File: config.mk
export PLATFORM = ihp-sg13g2
export DESIGN_NAME = univ_shift_reg
export DESIGN_NICKNAME = d
export VERILOG_FILES = /design/src/rtl/univ_shift_reg_pkg.sv /design/src/rtl/shift_frame_counter.sv /design/src/rtl/univ_shift_reg.sv
export SDC_FILE = /design/constraint.sdc
export NUM_CORES = 1
export LEC_CHECK = 0
export ABC_AREA = 1
export BUFFER_PORTS_ARGS = -buffer_cell sg13g2_buf_2
export CAP_MARGIN = 20
export CORE_MARGIN = 20
export CORE_UTILIZATION = 35
export CTS_CLUSTER_SIZE = 8
export DETAILED_ROUTE_END_ITERATION = 8
export PLACE_DENSITY = 0.62
export SLEW_MARGIN = 20
export SYNTH_ARGS = -nofsm -noshare
export SYNTH_HDL_FRONTEND = slang
export SYNTH_SLANG_ARGS = --single-unit
File: constraint.sdc
create_clock -name clk -period 1.1 [get_ports clk]
set_clock_uncertainty 0.1 [all_clocks]
set_input_delay 0.165 -clock clk [delete_from_list [all_inputs] [get_ports clk]]
set_output_delay 0.165 -clock clk [all_outputs]
set_load 0.02 [all_outputs]
File: src/rtl/univ_shift_reg_pkg.sv
// rtl/univ_shift_reg_pkg.sv - mode and direction encodings for the universal shift register
package univ_shift_reg_pkg;

  // Operation select driven on the mode port
  typedef enum logic [1:0] {
    MODE_HOLD = 2'b00,
    MODE_SHL  = 2'b01,
    MODE_SHR  = 2'b10,
    MODE_LOAD = 2'b11
  } mode_e;

  // Direction of the most recent shift; selects which end drives so
  typedef enum logic {
    DIR_LEFT  = 1'b0,
    DIR_RIGHT = 1'b1
  } dir_e;

endpackage

File: src/rtl/shift_frame_counter.sv
// rtl/shift_frame_counter.sv - counts shifted bits per frame and pulses frame_done on wrap
module shift_frame_counter
  import univ_shift_reg_pkg::*;
#(
  parameter int WIDTH = 8,
  parameter int CNT_W = $clog2(WIDTH + 1)
) (
  input  logic clk,
  input  logic clear,
  input  logic shift_evt,
  input  logic restart,
  output logic frame_done
);

  logic [CNT_W-1:0] cnt_q, cnt_d;
  logic             done_q, done_d;

  // Next count: restart wins, the WIDTH-th shift wraps to 0 and raises done for one cycle
  always_comb begin
    cnt_d  = cnt_q;
    done_d = 1'b0;
    if (restart) begin
      cnt_d = '0;
    end else if (shift_evt) begin
      if (cnt_q == CNT_W'(WIDTH - 1)) begin
        cnt_d  = '0;
        done_d = 1'b1;
      end else begin
        cnt_d = cnt_q + 1'b1;
      end
    end
  end

  // Counter and pulse registers; clear discards any partial frame immediately
  always_ff @(posedge clk or posedge clear) begin
    if (clear) begin
      cnt_q  <= '0;
      done_q <= 1'b0;
    end else begin
      cnt_q  <= cnt_d;
      done_q <= done_d;
    end
  end

  assign frame_done = done_q;

endmodule

File: src/rtl/univ_shift_reg.sv
// rtl/univ_shift_reg.sv - universal shift register with hold/shl/shr/load and frame tracking
module univ_shift_reg
  import univ_shift_reg_pkg::*;
#(
  parameter int WIDTH = 8
) (
  input  logic             clk,
  input  logic             clear,
  input  logic             en,
  input  logic [1:0]       mode,
  input  logic             si_r,
  input  logic             si_l,
  input  logic [WIDTH-1:0] pin,
  output logic [WIDTH-1:0] pout,
  output logic             so,
  output logic             frame_done
);

  localparam int CNT_W = $clog2(WIDTH + 1);

  logic [WIDTH-1:0] q_q, q_d;
  dir_e             dir_q, dir_d;
  logic             shift_evt;
  logic             restart;

  // Mode mux; en low degrades every mode to HOLD
  always_comb begin
    q_d       = q_q;
    dir_d     = dir_q;
    shift_evt = 1'b0;
    restart   = 1'b0;
    if (en) begin
      case (mode_e'(mode))
        MODE_SHL: begin
          q_d       = {q_q[WIDTH-2:0], si_r};
          dir_d     = DIR_LEFT;
          shift_evt = 1'b1;
        end
        MODE_SHR: begin
          q_d       = {si_l, q_q[WIDTH-1:1]};
          dir_d     = DIR_RIGHT;
          shift_evt = 1'b1;
        end
        MODE_LOAD: begin
          q_d     = pin;
          restart = 1'b1;
        end
        default: begin
          q_d = q_q;
        end
      endcase
    end
  end

  // Data and direction registers
  always_ff @(posedge clk or posedge clear) begin
    if (clear) begin
      q_q   <= '0;
      dir_q <= DIR_LEFT;
    end else begin
      q_q   <= q_d;
      dir_q <= dir_d;
    end
  end

  shift_frame_counter #(
    .WIDTH(WIDTH),
    .CNT_W(CNT_W)
  ) u_frame_counter (
    .clk       (clk),
    .clear     (clear),
    .shift_evt (shift_evt),
    .restart   (restart),
    .frame_done(frame_done)
  );

  assign pout = q_q;
  // so comes only from registers: the end that the last shift moved toward
  assign so   = (dir_q == DIR_LEFT) ? q_q[WIDTH-1] : q_q[0];

endmodule
==> impl_metrics.json, run 1 <==
{
  "dp_hpwl_um": 2420,
  "number_of_max_fanout_violations_in_the_final_report": 0,
  "synth.area.top_cells": "dfrbpq_1, nand2_1, nand3_1",
  "floorplan.io_pins": 25,
  "worstMarginPinSlew_ns": 0.280,
  "clockBufferDepth": 2,
  "pre_cts_ws_ns": 0.142,
  "die_w_um": 105,
  "clock_tree.htree_level_count": 1,
  "final_period_minus_worst_setup_slack_ns": 0.910,
  "wire_length_of_the_first_global_routing_pass_um": 4870,
  "drc_errors": 0,
  "clock-root-buffer": "buf_2",
  "via_per_inst": 5.26,
  "final-hold-violation-count": 0,
  "antenna_violating_nets_post_route": 0,
  "yosysSeqAreaShare_pct": 45.9,
  "final_util_pct": 44.3,
  "hold_buffers": 0,
  "cts.sinks": 14,
  "die_height_um": 105,
  "yosys.area.top_type": "dfrbpq_1",
  "timing.critical_path.slowest_stage_cell": "dfrbpq_1",
  "final_min_period_over_clock_period_pct": 82.7,
  "register_bit_total_from_synthesis": 14,
  "result_of_the_run": "finished clean",
  "number_of_different_library_cells_in_the_post_synthesis_netlist": 15,
  "reg2regPathDepth": 3,
  "min-delay-start": "en",
  "hold_path_depth": 3,
  "avgRoutedWirePerCell_um": 21.4,
  "synthesis.yosys.warnings": 1,
  "tritoncts": "built",
  "layout.cells.most_common": "nand2_1",
  "syn2layout_area_growth_pct": 16.3,
  "postCtsSetupBuffers": 0,
  "timing.max_cap.violations": 0,
  "nWellTaps": 0,
  "setup_viol": 0,
  "instances_no_fill": 140,
  "reg2reg_slack_ns": 0.37,
  "crit_chain": "mux2_1 > buf_2",
  "setup.worst_path.class": "flop to output pin",
  "critical_path_buf_inv_count": 1,
  "worstPathArrival_ns": 0.65,
  "final.setup.tns_ns": 0,
  "setup_slack_ns": 0.190,
  "final_layout_size_suffix_gt1_share_pct": 22.1,
  "cp-start-kind": "flop",
  "cp_slowest_stage_delay_ns": 0.22,
  "std_cell_rows": 16,
  "critPathCaptureType": "output pin",
  "total_instance_count_after_detailed_placement": 137,
  "grtUsageTotal_pct": 4.12,
  "timing.fmax_ghz": 1.10,
  "starting_density_pct": 38.1,
  "cts-buffers-inserted": 3,
  "design.final.nets": 157,
  "r2r-start": "u_frame_counter.cnt_q[1]",
  "setup.worst_path.start": "dir_q",
  "rr_endpoint": "u_frame_counter.cnt_q[2]",
  "postRouteWirelength_um": 2990,
  "worst_ep_required_time_ns": 0.83,
  "postLayoutCellArea_um2": 1740,
  "core_area_um2": 3920,
  "final-max-slew-violation-count": 0,
  "path_clk_slew_ns": 0.07,
  "port_buffers": 24,
  "first_global_vias": 795,
  "gp_routability_congestion": 0.493,
  "power_density_nw_per_um2": 729,
  "ys.flop_type": "dfrbpq_1",
  "synth_fp_nets": 124,
  "hold_path_end": "dir_q",
  "hold_path_class": "input port to flop",
  "timing.max_slew.rel_slack_pct": 88.8,
  "clock_latency_on_the_worst_skew_pair_ns": 0.17,
  "post_synth.cell_area_avg_um2": 13.7,
  "grt_start_max_net_pins": 9,
  "global_route.overflow_total": 0,
  "die_area_um2": 11100,
  "detailedRoute.firstIterationViolations": 57,
  "antenna_found_initial": 0,
  "rsz0062_at_grt": "no",
  "critical_path.top_delay_family": "flip-flops",
  "p_total_mw": 1.27,
  "most-common-layout-cells": "nand2_1, buf_2, nor2_1",
  "vdd_drop_max_mv": 4.59,
  "post_cts_resized": 0,
  "drt_first_pass_iters": 4,
  "filler_cell_count": 250,
  "inserted_diodes": 0,
  "finalHoldWorstSlack_ns": 0.0974,
  "netlist_area_um2": 1490,
  "netlist_instances": 109,
  "synth_top_area_share_pct": 45.9,
  "placed_cell_area_um2": 1710,
  "max_fanout_on_critical_path": 2,
  "p_leak_nw": 144,
  "detailroute.via_count": 736
}
-- state kept, by name, summed over array words and instances (netlist names) --
register                    flops
pout                            8
dir_q                           1
u_frame_counter.cnt_q           4
u_frame_counter.frame_done      1
-- how the worst max path moves through the flow --
stage | to | slack (ns) | cells after the start
3_3_place_gp | pout[5] | 0.16 | 7
3_5_place_dp | pout[7] | 0.14 | 7
6_report | so | 0.19 | 2
2_1_floorplan | pout[6] | 0.32 | 5
5_1_grt | so | 0.15 | 2
4_1_cts | so | 0.18 | 2
-- area by class of cell --
cell class	instances	area [um^2]	area share [%]
inverters	5	27.2	1.57
repair buffers	32	296	17.0
multi-input cells	86	700	40.3
flip-flops and latches	14	686	39.5
clock buffers	3	27.2	1.57
-- power by group --
| part | switching [mW] | total, mW | internal (mW) |
|---|---|---|---|
| clock network | 0.0979 | 0.153 | 0.0550 |
| logic | 0.143 | 0.261 | 0.118 |
| registers | 0.0562 | 0.851 | 0.795 |
| total | 0.297 | 1.27 | 0.968 |
-- tightest hold or removal path: stages --
cell     delay, ns
buf_2         0.07
nand3_1       0.05
nand2_1       0.05
-- per-layer routing --
layer,track usage (%),wire length [um]
Metal5,0,0
Metal4,0,42
Metal3,6.37,1310
Metal2,10.7,1640
-- logic make-up after synthesis --
kind of cell           Yosys count  share of synthesized area, %
AND/OR/NAND/NOR                 80                          42.3
flip-flops                      14                          45.9
buffers and inverters            9                          7.17
AO/OA/AOI/OAI                    4                          2.43
XOR/XNOR                         1                         0.972
multiplexers                     1                          1.22
-- cells in the mapped netlist (2+ instances only) --
cell / count
dfrbpq_1: 14
nand2_1: 31
nand2b_1: 2
inv_1: 5
nand3_1: 19
nor2b_1: 3
nor2_1: 23
a21oi_1: 3
buf_8: 3
(Power assumes the default switching activity.)
==> inputs of run 2 (changes only) <==
--- a/config.mk
+++ b/config.mk
@@ -5,14 +5,14 @@
 export SDC_FILE = /design/constraint.sdc
 export NUM_CORES = 1
 export LEC_CHECK = 0
-export ABC_AREA = 1
+export ABC_AREA = 0
 export BUFFER_PORTS_ARGS = -buffer_cell sg13g2_buf_2
 export CAP_MARGIN = 20
 export CORE_MARGIN = 20
 export CORE_UTILIZATION = 35
 export CTS_CLUSTER_SIZE = 8
 export DETAILED_ROUTE_END_ITERATION = 8
-export PLACE_DENSITY = 0.62
+export PLACE_DENSITY = 0.64
 export SLEW_MARGIN = 20
 export SYNTH_ARGS = -nofsm -noshare
 export SYNTH_HDL_FRONTEND = slang
==> constraint.sdc (replaced) <==
create_clock -name clk -period 0.8 [get_ports clk]
set_clock_uncertainty 0.1 [all_clocks]
set_input_delay 0.12 -clock clk [delete_from_list [all_inputs] [get_ports clk]]
set_output_delay 0.12 -clock clk [all_outputs]
set_load 0.02 [all_outputs]
==> impl_metrics.json, run 2 <==
{
  "finalHoldWorstSlack_ns": 0.0595,
  "cts-buffers-inserted": 3,
  "result_of_the_run": "complete, but fails checks",
  "worstPathArrival_ns": 0.69,
  "postRouteWirelength_um": 3360,
  "syn2layout_area_growth_pct": 37.1,
  "reg2regPathDepth": 4,
  "synth.most_common_cell": "dfrbpq_1",
  "drt-metal2-wl_um": 1910,
  "design.final.nets": 162,
  "max_fanout_on_critical_path": 2,
  "post_synth.cell_area_avg_um2": 15.7,
  "crit_chain": "buf_2 > mux2_1 > buf_8",
  "drc_errors": 0,
  "yosys.area.top_type": "dfrbpq_1",
  "cts.sinks": 14,
  "register_bit_total_from_synthesis": 14,
  "yosysSeqAreaShare_pct": 47.4,
  "netlist_instances": 92,
  "final-max-slew-violation-count": 0,
  "largest_register_ff_count": 8,
  "die_area_um2": 10900,
  "wire_length_of_the_first_global_routing_pass_um": 5180,
  "detailroute.via_count": 822,
  "std_cell_rows": 16,
  "synth.area.top_cells": "dfrbpq_1, mux2_1, o21ai_1",
  "reg2reg_slack_ns": 0.01,
  "antenna_found_initial": 0,
  "tritoncts": "built",
  "synth_commonest_cells": "dfrbpq_1, o21ai_1, a22oi_1, inv_1",
  "dp_hpwl_um": 2570,
  "grt_start_max_net_pins": 9,
  "avgRoutedWirePerCell_um": 23.2,
  "wl_metal4_um": 98,
  "inserted_diodes": 0,
  "layout.cells.most_common": "buf_2",
  "timing.fmax_ghz": 1.10,
  "final_min_period_over_clock_period_pct": 113,
  "final_period_minus_worst_setup_slack_ns": 0.907,
  "synth_fp_nets": 107,
  "timing.critical_path.slowest_stage_cell": "dfrbpq_1",
  "gp_routability_congestion": 0.487,
  "floorplan.io_pins": 25,
  "synth_top_area_share_pct": 47.4,
  "final_util_pct": 51.4,
  "ys.flop_type": "dfrbpq_1",
  "cp-start-kind": "flop",
  "die_w_um": 104,
  "path_clk_slew_ns": 0.09,
  "failing_checks": "setup timing",
  "clock_latency_on_the_worst_skew_pair_ns": 0.18,
  "pre_cts_ws_ns": -0.0447,
  "via_per_inst": 5.67,
  "number_of_different_library_cells_in_the_post_synthesis_netlist": 19,
  "metal3RoutedLength_um": 1360,
  "final-hold-violation-count": 0,
  "timing.max_cap.violations": 0,
  "timing.max_slew.rel_slack_pct": 93.1,
  "rr_endpoint": "pout[2]",
  "die_height_um": 104,
  "clock-root-buffer": "buf_2",
  "filler_cell_count": 231,
  "number_of_max_fanout_violations_in_the_final_report": 0,
  "p_total_mw": 1.91,
  "final_layout_size_suffix_gt1_share_pct": 31.0,
  "instances_no_fill": 145,
  "grtUsageTotal_pct": 4.44,
  "antenna_violating_nets_post_route": 0,
  "detailedRoute.firstIterationViolations": 67,
  "worst_ep_required_time_ns": 0.58,
  "cp_slowest_stage_delay_ns": 0.20,
  "worstMarginPinSlew_ns": 0.173,
  "hold_path_class": "input port to asynchronous set/reset pin",
  "setup_viol": 2,
  "r2r-start": "pout[2]",
  "placed_cell_area_um2": 1830,
  "first_global_vias": 866,
  "starting_density_pct": 37.5,
  "power_density_nw_per_um2": 963,
  "total_instance_count_after_detailed_placement": 136,
  "hold_buffers": 0,
  "vdd_drop_max_mv": 7.86,
  "clock_tree.htree_level_count": 1,
  "most-common-layout-cells": "buf_2, buf_1, o21ai_1",
  "synthesis.yosys.warnings": 1,
  "netlist_area_um2": 1450,
  "global_route.overflow_total": 0,
  "critPathCaptureType": "output pin",
  "p_leak_nw": 128,
  "drt_first_pass_iters": 4,
  "postLayoutCellArea_um2": 1980,
  "setup.worst_path.class": "flop to output pin",
  "clockBufferDepth": 2,
  "port_buffers": 24,
  "core_area_um2": 3860,
  "rsz0062_at_grt": "yes",
  "final.setup.tns_ns": -0.188,
  "setup_slack_ns": -0.107,
  "nWellTaps": 0
}
-- run 2: cell types whose count changed in the layout (fill, tap and decap cells not counted), moves of 6 or more --
cell / change
nand2_1: -27
nor2_1: -18
buf_1: +15
nand3_1: -14
o21ai_1: +10
a22oi_1: +8
mux2_1: +6
-- run 2: where the power goes --
group / internal, mW / switching (mW) / total (mW)
registers: 1.10 / 0.0677 / 1.17
logic: 0.282 / 0.236 / 0.518
clock network: 0.0760 / 0.147 / 0.223
total: 1.46 / 0.451 / 1.91
-- run 2: cell type report --
type                    instances  area, um^2  share of cell area [%]
clock buffers                   3        27.2                    1.37
inverters                       8        43.5                    2.19
multi-input cells              65         680                    34.3
flip-flops and latches         14         693                    34.9
repair buffers                 55         541                    27.2
-- run 2: how the worst max path moves through the flow --
| stage | from | endpoint | slack, ns | cells after the start |
|---|---|---|---|---|
| after floorplan | pout[3] | pout[2] | 0.02 | 3 |
| after global placement | mode[0] | pout[3] | -0.03 | 5 |
| after detailed placement | mode[0] | u_frame_counter.cnt_q[0] | -0.04 | 4 |
| after CTS | pout[7] | so | -0.12 | 3 |
| after global routing | pout[7] | so | -0.17 | 3 |
| final | pout[7] | so | -0.11 | 3 |
-- run 2: timing repair --
action | in CTS | in global routing
cloned | 0 | 0
resized for setup | 8 | 6
pin swaps | 0 | 2
setup endpoints to repair | 4 | 16
setup buffers | 3 | 3
-- run 2: cells by family after synthesis --
group | after synthesis | share of synthesized area (%)
AOI/OAI and AO/OA | 28 | 19.3
xor gates and xnor gates | 1 | 1.00
buffers and inverters | 13 | 6.39
DFF | 14 | 47.4
muxes | 7 | 8.77
and+or+nand+nor | 29 | 17.2
-- run 2: critical path: cells and delay by family, from the launching register on --
family                 cells  cell delay, ns
muxes                      1            0.13
DFF                        1            0.20
buffers and inverters      2            0.17
-- run 2: routing by layer --
metal	track usage (%)	part of all wire (%)
Metal2	11.5	57
Metal3	6.87	40
Metal4	0	2.9
Metal5	0	0
